File: config.mk
export PLATFORM = asap7
export DESIGN_NAME = box_plotter
export DESIGN_NICKNAME = d
export VERILOG_FILES = /design/src/rtl/box_plotter.sv
export SDC_FILE = /design/constraint.sdc
export NUM_CORES = 1
export LEC_CHECK = 0
export BUFFER_PORTS_ARGS = -buffer_cell BUFx2_ASAP7_75t_R
export CAP_MARGIN = 20
export CORE_MARGIN = 1
export CORE_UTILIZATION = 65
export CORNER = TC
export CTS_CLUSTER_DIAMETER = 50
export DETAILED_ROUTE_END_ITERATION = 10
export PLACE_DENSITY = 0.86
export SETUP_SLACK_MARGIN = 5.0
export SYNTH_ARGS = -nofsm -noshare
export SYNTH_HDL_FRONTEND = slang
export SYNTH_SLANG_ARGS = --single-unit
File: constraint.sdc
# times in ps, capacitances in fF
create_clock -name clk -period 1145 [get_ports clk]
set_clock_uncertainty 20 [all_clocks]
set_input_delay 229 -clock clk [delete_from_list [all_inputs] [get_ports clk]]
set_output_delay 229 -clock clk [all_outputs]
set_load 1 [all_outputs]
File: src/rtl/box_plotter.sv
// Box rasterizer for the player drawing interface: clears the 160x120 screen after reset,
// then turns each queued (x, y, colour) request into BOX_W x BOX_H single-pixel VGA writes.
module box_plotter #(
  parameter int unsigned BOX_W = 4,
  parameter int unsigned BOX_H = 8,
  parameter int unsigned SCR_W = 160,
  parameter int unsigned SCR_H = 120
) (
  input  logic       clk,
  input  logic       resetn,
  input  logic       req_valid,
  output logic       req_ready,
  input  logic [7:0] req_x,
  input  logic [6:0] req_y,
  input  logic [2:0] req_colour,
  output logic [7:0] vga_x,
  output logic [6:0] vga_y,
  output logic [2:0] vga_colour,
  output logic       plot,
  output logic       busy,
  output logic       clear_done
);

  typedef enum logic [1:0] {S_CLEAR, S_IDLE, S_LOAD, S_DRAW} state_e;

  typedef struct packed {
    logic [7:0] x;
    logic [6:0] y;
    logic [2:0] colour;
  } req_t;

  localparam logic [7:0] CLR_X_LAST = 8'(SCR_W - 1);
  localparam logic [6:0] CLR_Y_LAST = 7'(SCR_H - 1);
  localparam logic [7:0] CX_LAST    = 8'(BOX_W - 1);
  localparam logic [6:0] CY_LAST    = 7'(BOX_H - 1);
  localparam logic [8:0] X_LIMIT    = 9'(SCR_W);
  localparam logic [7:0] Y_LIMIT    = 8'(SCR_H);

  // ---------------------------------------------------------------------------
  // Two-entry request FIFO
  // ---------------------------------------------------------------------------
  req_t       fifo_q [2];
  logic       wr_ptr_q, rd_ptr_q;
  logic [1:0] count_q;
  logic       push, pop;
  req_t       head;

  state_e     state_q, state_d;

  assign req_ready = (count_q != 2'd2);
  assign push      = req_valid && req_ready;
  assign pop       = (state_q == S_IDLE) && (count_q != 2'd0);
  assign head      = fifo_q[rd_ptr_q];

  always_ff @(posedge clk) begin
    if (resetn) begin
      wr_ptr_q <= 1'b0;
      rd_ptr_q <= 1'b0;
      count_q  <= 2'd0;
    end else begin
      if (push) wr_ptr_q <= ~wr_ptr_q;
      if (pop)  rd_ptr_q <= ~rd_ptr_q;
      case ({push, pop})
        2'b10:   count_q <= count_q + 2'd1;
        2'b01:   count_q <= count_q - 2'd1;
        default: count_q <= count_q;
      endcase
    end
  end

  // NOTE: storage needs no reset; an entry is only read after count_q says it was written.
  always_ff @(posedge clk) begin
    if (push) fifo_q[wr_ptr_q] <= '{x: req_x, y: req_y, colour: req_colour};
  end

  // ---------------------------------------------------------------------------
  // Sweep / draw FSM with registered pixel outputs
  // ---------------------------------------------------------------------------
  logic [7:0] clr_x_q, clr_x_d;
  logic [6:0] clr_y_q, clr_y_d;
  logic [7:0] base_x_q, base_x_d;
  logic [6:0] base_y_q, base_y_d;
  logic [2:0] base_c_q, base_c_d;
  logic [7:0] cx_q, cx_d;
  logic [6:0] cy_q, cy_d;
  logic [7:0] vga_x_q, vga_x_d;
  logic [6:0] vga_y_q, vga_y_d;
  logic [2:0] vga_c_q, vga_c_d;
  logic       plot_q, plot_d;
  logic       busy_q, busy_d;
  logic       done_q, done_d;
  logic [8:0] sum_x;
  logic [7:0] sum_y;

  // Box pixel position is kept one bit wider so off-screen pixels can be clipped.
  assign sum_x = {1'b0, base_x_q} + {1'b0, cx_q};
  assign sum_y = {1'b0, base_y_q} + {1'b0, cy_q};

  // NOTE: every always_comb output gets a hold/default value first so no latch is inferred.
  always_comb begin
    state_d  = state_q;
    clr_x_d  = clr_x_q;
    clr_y_d  = clr_y_q;
    base_x_d = base_x_q;
    base_y_d = base_y_q;
    base_c_d = base_c_q;
    cx_d     = cx_q;
    cy_d     = cy_q;
    vga_x_d  = vga_x_q;
    vga_y_d  = vga_y_q;
    vga_c_d  = vga_c_q;
    plot_d   = 1'b0;
    done_d   = done_q;

    case (state_q)
      S_CLEAR: begin
        plot_d  = 1'b1;
        vga_x_d = clr_x_q;
        vga_y_d = clr_y_q;
        vga_c_d = 3'd0;
        if (clr_x_q == CLR_X_LAST) begin
          clr_x_d = 8'd0;
          if (clr_y_q == CLR_Y_LAST) begin
            clr_y_d = 7'd0;
            done_d  = 1'b1;
            state_d = S_IDLE;
          end else begin
            clr_y_d = clr_y_q + 7'd1;
          end
        end else begin
          clr_x_d = clr_x_q + 8'd1;
        end
      end

      S_IDLE: begin
        if (pop) begin
          base_x_d = head.x;
          base_y_d = head.y;
          base_c_d = head.colour;
          state_d  = S_LOAD;
        end
      end

      S_LOAD: begin
        cx_d    = 8'd0;
        cy_d    = 7'd0;
        state_d = S_DRAW;
      end

      S_DRAW: begin
        vga_x_d = sum_x[7:0];
        vga_y_d = sum_y[6:0];
        vga_c_d = base_c_q;
        plot_d  = (sum_x < X_LIMIT) && (sum_y < Y_LIMIT);
        if (cx_q == CX_LAST) begin
          cx_d = 8'd0;
          if (cy_q == CY_LAST) begin
            cy_d    = 7'd0;
            state_d = S_IDLE;
          end else begin
            cy_d = cy_q + 7'd1;
          end
        end else begin
          cx_d = cx_q + 8'd1;
        end
      end

      default: state_d = S_CLEAR;
    endcase

    busy_d = (state_d != S_IDLE);
  end

  // NOTE: sequential state uses non-blocking assignments only, so every flop samples pre-edge values.
  always_ff @(posedge clk) begin
    if (resetn) begin
      state_q  <= S_CLEAR;
      clr_x_q  <= 8'd0;
      clr_y_q  <= 7'd0;
      base_x_q <= 8'd0;
      base_y_q <= 7'd0;
      base_c_q <= 3'd0;
      cx_q     <= 8'd0;
      cy_q     <= 7'd0;
      vga_x_q  <= 8'd0;
      vga_y_q  <= 7'd0;
      vga_c_q  <= 3'd0;
      plot_q   <= 1'b0;
      busy_q   <= 1'b1;
      done_q   <= 1'b0;
    end else begin
      state_q  <= state_d;
      clr_x_q  <= clr_x_d;
      clr_y_q  <= clr_y_d;
      base_x_q <= base_x_d;
      base_y_q <= base_y_d;
      base_c_q <= base_c_d;
      cx_q     <= cx_d;
      cy_q     <= cy_d;
      vga_x_q  <= vga_x_d;
      vga_y_q  <= vga_y_d;
      vga_c_q  <= vga_c_d;
      plot_q   <= plot_d;
      busy_q   <= busy_d;
      done_q   <= done_d;
    end
  end

  assign vga_x      = vga_x_q;
  assign vga_y      = vga_y_q;
  assign vga_colour = vga_c_q;
  assign plot       = plot_q;
  assign busy       = busy_q;
  assign clear_done = done_q;

endmodule

Word-level counts from Yosys, hierarchy flattened
Memories as Yosys holds them, arrays and structs flattened. A register that Yosys moved wholly into a read port is not among the register bits.
Index checks and enable logic that the tools add are counted.
{ "classes": {"n_addsub": 8, "order_cmp": 2, "n_eq_ne": 12, "muxes": 20, "bitwise": 2, "n_reduce_logical": 12} }
{ "op_table": {"columns": ["operator", "count"], "rows": [
  ["8-bit case mux with 2 select lines", 2],
  ["7-bit case mux with 2 select lines", 2],
  ["7-bit two-way mux", 3],
  ["8-bit by 1-bit adder with 8-bit output, second input constant", 2],
  ["8-bit two-way mux", 2],
  ["7-bit by 1-bit adder with 7-bit output, second input constant", 2],
  ["2-bit two-way mux", 5],
  ["8-bit by 8-bit adder with 9-bit output", 1],
  ["9-bit by 8-bit less-than comparator with 1-bit output, second input constant", 1],
  ["7-bit by 7-bit adder with 8-bit output", 1],
  ["8-bit by 2-bit == test with 1-bit output, second input constant", 1],
  ["8-bit == test, second input constant", 1],
  ["8-bit by 7-bit less-than comparator with 1-bit output, second input constant", 1],
  ["2-bit case mux with 4 select lines", 1],
  ["2-bit nonzero test", 4],
  ["7-bit by 3-bit == test with 1-bit output, second input constant", 1],
  ["7-bit == test, second input constant", 1],
  ["2-bit == test, second input constant", 3],
  ["3-bit case mux with 2 select lines", 1],
  ["2-bit AND reduction", 3],
  ["2-bit by 1-bit == test with 1-bit output, second input constant", 2],
  ["2-bit != test, second input constant", 2],
  ["2-bit case mux with 2 select lines", 1],
  ["1-bit logical AND", 3],
  ["other kinds (8)", 10]
]} }
{ "totals": {"ff_bits": 57, "ram_bits": 36, "inputBits": 21, "output_inout_bits": 22, "wordCells": 71, "mem_count": 1} }
{ "mem_list": {"columns": ["memory", "depth", "word_bits", "read_ports", "rd_ports_with_merged_regs", "wr", "line_no", "rtl"], "rows": [
  ["fifo_q", 2, 18, 1, 1, 1, "42", "req_t fifo_q [2];"]
]} }

Longest topological paths before layout
Gate-level depths: netlist (run 1).
{ "depth": {"depth_word": 5, "ltp_mapped": 11, "ltp_nobuf": 10} }

Worst setup path before layout (run 1)
No wires, ideal clock.
{ "synth_path": {"path_kind": "input -> register", "startpoint": "input port resetn", "endpoint": "register clr_x_q[5]", "setup_ps": 20.5, "arrival_ps": 346.7, "t_required_ps": 1104.5, "slack_ps": 757.8, "path_stages": 4, "path_buffers": 2, "cell_sequence": "BUFx2 > INVx1 > BUFx5 > AND4x2"} }
{ "synth_lines": {"columns": ["element", "line_no", "rtl"], "rows": [
  ["start: declaration", "10", "input logic resetn,"],
  ["end signal: assignment", "193", "clr_x_q <= clr_x_d;"],
  ["end: declaration", "79", "logic [7:0] clr_x_q, clr_x_d;"]
]} }
No word-level cell between the ends.

==> impl_metrics.json, run 1 <==
{
  "drive_gt1_share_pct": 36.7,
  "max_cap_violations": 0,
  "cts-htree-levels": 3,
  "synth_cell_type_count": 39,
  "dieWidth_um": 13.3,
  "path_class": "in2reg",
  "hold_viol_final": 0,
  "grt_pass1_vias": 4901,
  "gp_congestion": 0.539,
  "io_buffers": 42,
  "gr-max-usage-layer": "M2",
  "core-area_um2": 124,
  "slew_headroom_pct": 24.0,
  "grt_max_degree": 37,
  "root_buffer": "BUFx4",
  "grt_usage_pct": 9.29,
  "use_m3_pct": 18.6,
  "fmax_ghz": 1.94,
  "critPathMaxFanout": 36,
  "cts.clk_slew.worst_paths_ps": 31,
  "grt_pass1_wl_um": 2230,
  "holdPathStages": 1,
  "start_util_pct": 66.8,
  "hold_buffers": 0,
  "drtIter0Drc": 79,
  "fin_tns_setup_ps": 0,
  "synth_warnings": 1,
  "ant_nets": 0,
  "synth.avg_cell_area_um2": 0.134,
  "required_ps": 1180,
  "use_m4_pct": 2.71,
  "vias": 5224,
  "syn_area_um2": 83.1,
  "fp.dieArea_um2": 177,
  "leakagePower_nw": 82.7,
  "arrival_ps": 551,
  "cts_buffers": 9,
  "hold_start": "base_x_q[1]$_SDFFE_PP0P_",
  "cts_setup_buffers": 0,
  "clock_path_buffers": 2,
  "r2r_end": "plot$_SDFF_PP0_",
  "hpwlAfterDp_um": 938,
  "end_kind": "flip-flop",
  "status": "complete, no violations",
  "drcViolationCount": 0,
  "hp-class": "reg2reg",
  "drt_first_pass_iters": 4,
  "yosysTopAreaCell": "DFFHQNx1",
  "cts_sinks": 111,
  "ctsResizeCount": 0,
  "synth_cells": 621,
  "rsz0062_at_grt": "false",
  "vias_per_cell": 7.23,
  "vdd_drop_max_uv": 1910,
  "place_area_um2": 85.4,
  "yosysSeqAreaShare_pct": 38.9,
  "die_y_um": 13.3,
  "synth_top_area_share_pct": 38.9,
  "io_pins": 43,
  "synthToLayoutAreaGrowth_pct": 5.11,
  "timing.final.crit_share_pct": 45.0,
  "synth_nets": 645,
  "worst_pin_slew_ps": 243,
  "synth-seq-cells": 111,
  "r2r_slack_ps": 742,
  "crit_path_start_kind": "input port",
  "drt-total-wl_um": 1330,
  "power_density_mw_per_mm2": 2580,
  "holdPathEnd": "base_x_q[1]$_SDFFE_PP0P_",
  "fin_nets": 660,
  "cts_tree": "done",
  "overflow": 0,
  "routedWlPerCell_um": 1.84,
  "diodes": 0,
  "rr_worst_depth": 10,
  "fp-row-count": 41,
  "stdcell_area_um2": 87.3,
  "synth_area_leaders": "DFFHQNx1 (39%), NOR2x1 (5.9%), AO21x1 (5.8%)",
  "drv_slew": 0,
  "clk_latency_ps": 68,
  "finalSetupViolations": 0,
  "period_needed_ps": 515,
  "grt_use_m2_pct": 21.9,
  "reg2reg_from": "cx_q[0]$_SDFFE_PP0P_"
}
-- cells by family (layout without fill, tap and decap cells) --
| group | after synthesis | after routing | synth area share, % |
|---|---|---|---|
| AOI/OAI and AO/OA | 175 | 175 | 24.8 |
| xor gates and xnor gates | 29 | 29 | 5.60 |
| adders and majority gates | 9 | 9 | 1.68 |
| buffers and inverters | 91 | 111 | 6.82 |
| DFF | 111 | 111 | 38.9 |
| and+or+nand+nor | 206 | 206 | 22.1 |
-- cells in the final DEF, fill, tap and decap left out, types with 23 or more instances in the layout --
| cell | synthesis | layout |
|---|---|---|
| INVx1 | 48 | 48 |
| AO21x1 | 55 | 55 |
| DFFHQNx1 | 111 | 111 |
| OA211x2 | 36 | 36 |
| NOR2x1 | 56 | 56 |
| OR3x1 | 23 | 23 |
| BUFx2 | 33 | 44 |
| OR2x2 | 35 | 35 |
| NAND2x1 | 28 | 28 |
| AND2x2 | 27 | 27 |
-- power by group --
part           switching [mW]  internal, mW  leakage, nW
clock                  0.0393        0.0221         2.09
sequential            0.00754         0.131         24.7
combinational          0.0112        0.0138         55.8
-- routing by layer --
metal  wire length, um  up-vias
M1                   -     2152
M7                   0        -
M4                  85       25
M3                 648      201
M2                 569     2846
M6                   0        0
M5                  23        0
-- flip-flops by register name, indices dropped and copies added (netlist names) --
signal and cells:
base_x_q 8, base_y_q 7, state_q 2, wr_ptr_q 1, base_c_q 3, vga_x 8, cx_q 8, cy_q 7
clr_x_q 8, busy 1, plot 1, clear_done 1, rd_ptr_q 1, vga_y 7, fifo_q 36, count_q 2
vga_colour 3, clr_y_q 7
-- synthesized netlist by cell type, drive strengths merged --
cell type	n
AND2	28
AND3	22
AND4	6
AO21	55
AO22	1
AO221	1
AO32	2
AOI21	9
AOI211	21
AOI22	1
BUF	43
DFFHQN	111
FA	3
INV	48
MAJ	6
NAND2	28
NOR2	56
OA21	21
OA211	36
OA22	2
OA221	1
OA222	8
OA31	1
OAI21	13
OAI22	3
OR2	35
OR3	24
OR4	4
OR5	3
XNOR2	19
XOR2	10
-- cell type report --
| type | instances | area, um^2 |
|---|---|---|
| tap | 82 | 2.39 |
| timing repair buffer | 47 | 3.50 |
| sequential | 111 | 32.4 |
| inverter | 48 | 2.10 |
| multi-input combinational | 419 | 45.1 |
| fill | 639 | 37.0 |
| clock buffer | 12 | 1.27 |
| clock inverter | 4 | 0.656 |
-- worst max-delay path, cell delays in order --
cell	delay, ps
BUFx2	15
BUFx3	58
INVx1	137
OA21x2	60
OA211x2	30
-- how the worst max path moves through the flow --
| stage | start | to | slack, ps | depth (start not counted) |
|---|---|---|---|---|
| after floorplan | resetn | clr_x_q[5]$_SDFFE_PP0P_ | 758 | 4 |
| after global placement | resetn | cy_q[2]$_SDFFE_PP0P_ | 568 | 5 |
| after detailed placement | resetn | cy_q[2]$_SDFFE_PP0P_ | 562 | 5 |
| after CTS | resetn | cx_q[1]$_SDFFE_PP0P_ | 640 | 5 |
| after global routing | resetn | cy_q[5]$_SDFFE_PP0P_ | 625 | 5 |
| final | resetn | cy_q[2]$_SDFFE_PP0P_ | 630 | 5 |
-- through the flow --
step           std cells  power [mW]  hold WS (ps)  setup WS (ps)  utilization (%)
6_report             723       0.225          37.7            630             70.3
5_1_grt              723       0.231          41.3            625             70.3
4_1_cts              723       0.226          38.3            640             70.3
3_5_place_dp         707       0.169          38.4            562             68.7
3_3_place_gp         707       0.168          38.5            568             68.7
2_1_floorplan        621       0.166          36.3            758                -
No activity file was read; power rests on OpenSTA's default activity.
==> run 2: changes to the inputs <==
- ABC_AREA: not set -> 1
- CORE_UTILIZATION: 65 -> 55
- PLACE_DENSITY: 0.86 -> 0.77
- clock period: 1145 -> 440 ps (I/O delays scaled with it)
==> impl_metrics.json, run 2 <==
{
  "yosysMostFrequentCell": "NOR2x1",
  "syn_area_um2": 84.8,
  "synth_comb_area_leader": "simple AND/OR/NAND/NOR gates",
  "final_cell_mix": "NOR2x1 (115), DFFHQNx1 (111), INVx1 (98), NAND2x1 (52), AO21x1 (52)",
  "finalSetupViolations": 0,
  "cts_tree": "done",
  "slowest_stage": "DFFHQNx1",
  "async_flop_share_pct": 0,
  "largest_reg_flops": 36,
  "critPathMaxFanout": 5,
  "worst_pin_slew_ps": 176,
  "fp-row-count": 45,
  "fmax_ghz": 2.68,
  "synth_area_leaders": "DFFHQNx1 (38%), NOR2x1 (12%), AO21x1 (5.4%)",
  "cts_sinks": 111,
  "status": "complete, no violations",
  "synth-xor-area-share_pct": 4.35,
  "vias_per_cell": 6.69,
  "path_class": "reg2reg",
  "gp_congestion": 0.583,
  "holdPathStages": 2,
  "leakagePower_nw": 82.7,
  "yosysTopAreaCell": "DFFHQNx1",
  "place_ws_ps": 71.0,
  "timing.final.crit_share_pct": 85.0,
  "io_pins": 43,
  "synth_flop_cell": "DFFHQNx1",
  "synth_commonest_cells": "NOR2x1 (115), DFFHQNx1 (111), INVx1 (98)",
  "overflow": 0,
  "synth_cells": 692,
  "ctsResizeCount": 0,
  "drcViolationCount": 0,
  "layout_commonest_cell": "NOR2x1",
  "drv_slew": 0,
  "required_ps": 473,
  "path_cells": "NOR2x1, FAx1, INVx1, FAx1, INVx1, AOI211x1, OAI21x1, NAND2x1, OAI21x1, AOI21x1, NAND2x1, AOI21x1",
  "synthSimpleGateAreaFrac_pct": 26.2,
  "cp.depth": 12,
  "max_cap_violations": 0,
  "whs_ps": 15.4,
  "slew_headroom_pct": 45.0,
  "crit_buf_inv": 2,
  "hold_viol_final": 0,
  "vias": 5485,
  "start_util_pct": 56.4,
  "ant_nets": 0,
  "hold_buffers": 0,
  "cts.clk_slew.worst_paths_ps": 33,
  "root_buffer": "BUFx4",
  "synth-seq-cells": 111,
  "synthAdderAreaFrac_pct": 1.19,
  "synth_top_area_share_pct": 38.2,
  "clock_path_buffers": 2,
  "core-area_um2": 150,
  "synth_warnings": 1,
  "routedWlPerCell_um": 1.74,
  "drt-total-wl_um": 1430,
  "fp.dieArea_um2": 208,
  "synth_nets": 716,
  "critPathMaxStageDelay_ps": 75,
  "vdd_drop_max_uv": 2720,
  "crit_path_start_kind": "flip-flop",
  "grt_pass1_vias": 5201,
  "dieWidth_um": 14.4,
  "cts_buffers": 9,
  "fin_nets": 749,
  "drt_first_pass_iters": 4,
  "yosysSeqAreaShare_pct": 38.2,
  "setup_slack_ps": 66.2,
  "clk_latency_ps": 70,
  "synth_compound_area_share_pct": 21.7,
  "synth_cell_type_count": 37,
  "rsz0062_at_grt": "false",
  "rr_worst_depth": 12,
  "die_y_um": 14.4,
  "utilization_pct": 60.9,
  "io_buffers": 42,
  "end_kind": "flip-flop",
  "cts-htree-levels": 3,
  "hpwlAfterDp_um": 1070,
  "arrival_ps": 407,
  "regMostFlops": "fifo_q",
  "period_needed_ps": 374,
  "grt_pass1_wl_um": 2360,
  "drtIter0Drc": 166,
  "synth.avg_cell_area_um2": 0.122,
  "grt_max_degree": 37,
  "grt_usage_pct": 8.63,
  "drive_gt1_share_pct": 24.8,
  "crit_family": "adder cells",
  "cts_setup_buffers": 0,
  "hp-class": "in2reg",
  "diodes": 0,
  "power_density_mw_per_mm2": 7040,
  "synthToLayoutAreaGrowth_pct": 7.98,
  "fin_tns_setup_ps": 0
}
## run 2: final cells by class
type	instances	area (um^2)
multi-input cells	446	45.3
clock inverters	3	0.758
clock buffers	13	1.71
flip-flops and latches	111	32.4
fillers	772	58.7
well taps	90	2.62
inverters	102	4.56
repair buffers	55	4.20
## run 2: path summary, 6_finish.rpt
path / start / slack, ps / endpoint
worst min register to register: clr_y_q[1]$_SDFFE_PP0P_ / 38 / clr_y_q[1]$_SDFFE_PP0P_
worst max-delay path: cx_q[0]$_SDFFE_PP0P_ / 66 / plot$_SDFF_PP0_
worst max register to register: cx_q[0]$_SDFFE_PP0P_ / 66 / plot$_SDFF_PP0_
worst min-delay path: req_y[5] / 15 / fifo_q[1][8]$_DFFE_PP_
## run 2: stage by stage
| stage | instances | power, mW | area [um^2] |
|---|---|---|---|
| global placement | 804 | 0.475 | 89.1 |
| floorplan | 692 | 0.465 | 84.8 |
| global route | 820 | 0.661 | 91.5 |
| detailed placement | 804 | 0.477 | 89.1 |
| CTS | 820 | 0.647 | 91.5 |
| finish | 820 | 0.644 | 91.5 |
## run 2: routing by layer
metal,wire [um],global-route usage (%),vias to the layer above
M4,105,2.86,33
M2,601,19.7,2931
M3,676,16.9,231
M6,0,0,0
M1,-,-,2290
M5,43,2.59,0
M7,0,0,-
## run 2: logic make-up (layout without fill, tap and decap cells)
family	Yosys count	after routing
AO/OA/AOI/OAI	169	169
XOR/XNOR	23	23
adder cells (fa/ha/maj)	6	6
buffers and inverters	135	173
flip-flops	111	111
AND/OR/NAND/NOR	248	248
## run 2: report_power, final
group | internal, mW | total [mW] | switching (mW)
logic | 0.0467 | 0.0836 | 0.0369
registers | 0.351 | 0.380 | 0.0282
clock network | 0.0787 | 0.181 | 0.102
total | 0.477 | 0.644 | 0.167
==> run 3: changes to the inputs <==
- clock period: 440 -> 340 ps (I/O delays scaled with it)
==> impl_metrics.json, run 3 (same netlist as run 2, synthesis figures left out) <==
{
  "path_class": "reg2reg",
  "path_cells": "NOR2x1, FAx1, INVx1, FAx1, INVx1, AOI211x1, OAI21x1, NAND2x1, OAI21x1, AOI21x1, NAND2x1, AOI21x1",
  "leakagePower_nw": 88.0,
  "hpwlAfterDp_um": 1110,
  "timing.final.crit_share_pct": 96.8,
  "crit_path_start_kind": "flip-flop",
  "drtIter0Drc": 120,
  "hold_viol_final": 0,
  "largest_reg_flops": 36,
  "regMostFlops": "fifo_q",
  "grt_usage_pct": 8.83,
  "drive_gt1_share_pct": 28.1,
  "required_ps": 373,
  "synthToLayoutAreaGrowth_pct": 11.7,
  "critPathMaxStageDelay_ps": 62,
  "finalPower_mw": 0.866,
  "setup_slack_ps": 10.8,
  "drv_slew": 0,
  "drcViolationCount": 0,
  "slew_headroom_pct": 61.7,
  "drt_first_pass_iters": 4,
  "io_pins": 43,
  "final_cell_mix": "NOR2x1 (115), DFFHQNx1 (111), INVx1 (97), BUFx2 (61)",
  "gp_congestion": 0.571,
  "grt_max_degree": 37,
  "period_needed_ps": 329,
  "cts_buffers": 9,
  "grt_pass1_vias": 5305,
  "rsz0062_at_grt": "true",
  "arrival_ps": 363,
  "layout_commonest_cell": "NOR2x1",
  "die_y_um": 14.4,
  "routedWlPerCell_um": 1.73,
  "fin_tns_setup_ps": 0,
  "top_layer": "M5",
  "power_density_mw_per_mm2": 9150,
  "cts_tree": "done",
  "core-area_um2": 150,
  "clk_latency_ps": 68,
  "vias_per_cell": 6.61,
  "fin_nets": 781,
  "drt-total-wl_um": 1470,
  "end_kind": "flip-flop",
  "io_buffers": 42,
  "vdd_drop_max_uv": 3160,
  "clock_path_buffers": 2,
  "fmax_ghz": 3.04,
  "stdcell_area_um2": 94.7,
  "cts_sinks": 111,
  "utilization_pct": 63.0,
  "fp-row-count": 45,
  "place_area_um2": 90.1,
  "dr_wl_m4_um": 112,
  "slowest_stage": "DFFHQNx1",
  "routed-wl-m3_um": 727,
  "dp_cells": 814,
  "layoutNonFillerInstCount": 852,
  "m2_length_um": 602,
  "finalSetupViolations": 0,
  "diodes": 0,
  "dieWidth_um": 14.4,
  "ant_nets": 0,
  "start_util_pct": 56.4,
  "hp-class": "in2reg",
  "root_buffer": "BUFx4",
  "vias": 5632,
  "whs_ps": 13.6,
  "fp.dieArea_um2": 208,
  "critPathMaxFanout": 2,
  "worst_pin_slew_ps": 122,
  "cts-htree-levels": 3,
  "cts.clk_slew.worst_paths_ps": 32,
  "status": "complete, no violations",
  "place_ws_ps": 5.01,
  "max_cap_violations": 0,
  "overflow": 0,
  "grt_pass1_wl_um": 2430
}
-- run 3: changes by cell type in the layout (fill, tap and decap cells not counted), sizes merged --
cell	delta
BUF	+33
INV	-1
-- run 3: worst paths after layout --
| check | startpoint | end | slack [ps] | cells past startpoint |
|---|---|---|---|---|
| worst min register to register | clr_x_q[2]$_SDFFE_PP0P_ | clr_x_q[2]$_SDFFE_PP0P_ | 39 | 1 |
| worst max register to register | base_x_q[0]$_SDFFE_PP0P_ | plot$_SDFF_PP0_ | 11 | 12 |
| worst min-delay path | req_y[0] | fifo_q[1][3]$_DFFE_PP_ | 14 | 3 |
| worst max-delay path | base_x_q[0]$_SDFFE_PP0P_ | plot$_SDFF_PP0_ | 11 | 12 |
-- run 3: critical path, delay by kind of cell, from the launching register on --
family          cells  cell delay, ps
simple gates        3              52
buf+inv             2              41
compound gates      5              74
fa+ha+maj           2              65
flops               1              62
-- run 3: layout make-up --
class	instances	area, um^2
Fill cell	822	55.6
Sequential cell	111	32.4
Clock inverter	2	0.671
Inverter	102	4.58
Multi-Input combinational cell	446	45.3
Timing Repair Buffer	87	6.91
Clock buffer	14	2.19
Tap cell	90	2.62
-- run 3: where the power goes --
group	total, mW	switching (mW)	internal [mW]
Combinational	0.112	0.0485	0.0631
Sequential	0.491	0.0363	0.455
Clock	0.263	0.132	0.132
-- run 3: layer usage --
| metal | track usage [%] | vias up |
|---|---|---|
| M7 | 0 | - |
| M1 | - | 2354 |
| M3 | 18.0 | 247 |
| M6 | 0 | 0 |
| M4 | 2.56 | 25 |
| M2 | 20.3 | 3006 |
| M5 | 2.07 | 0 |
-- run 3: what timing repair did --
action | in CTS | in global routing
hold buffers | 18 | 0
setup buffers | 1 | 3
hold endpoints to repair | 36 | 0
pin swaps | 3 | 5
resized for setup | 0 | 2
endpoints found under the setup margin | 1 | 1
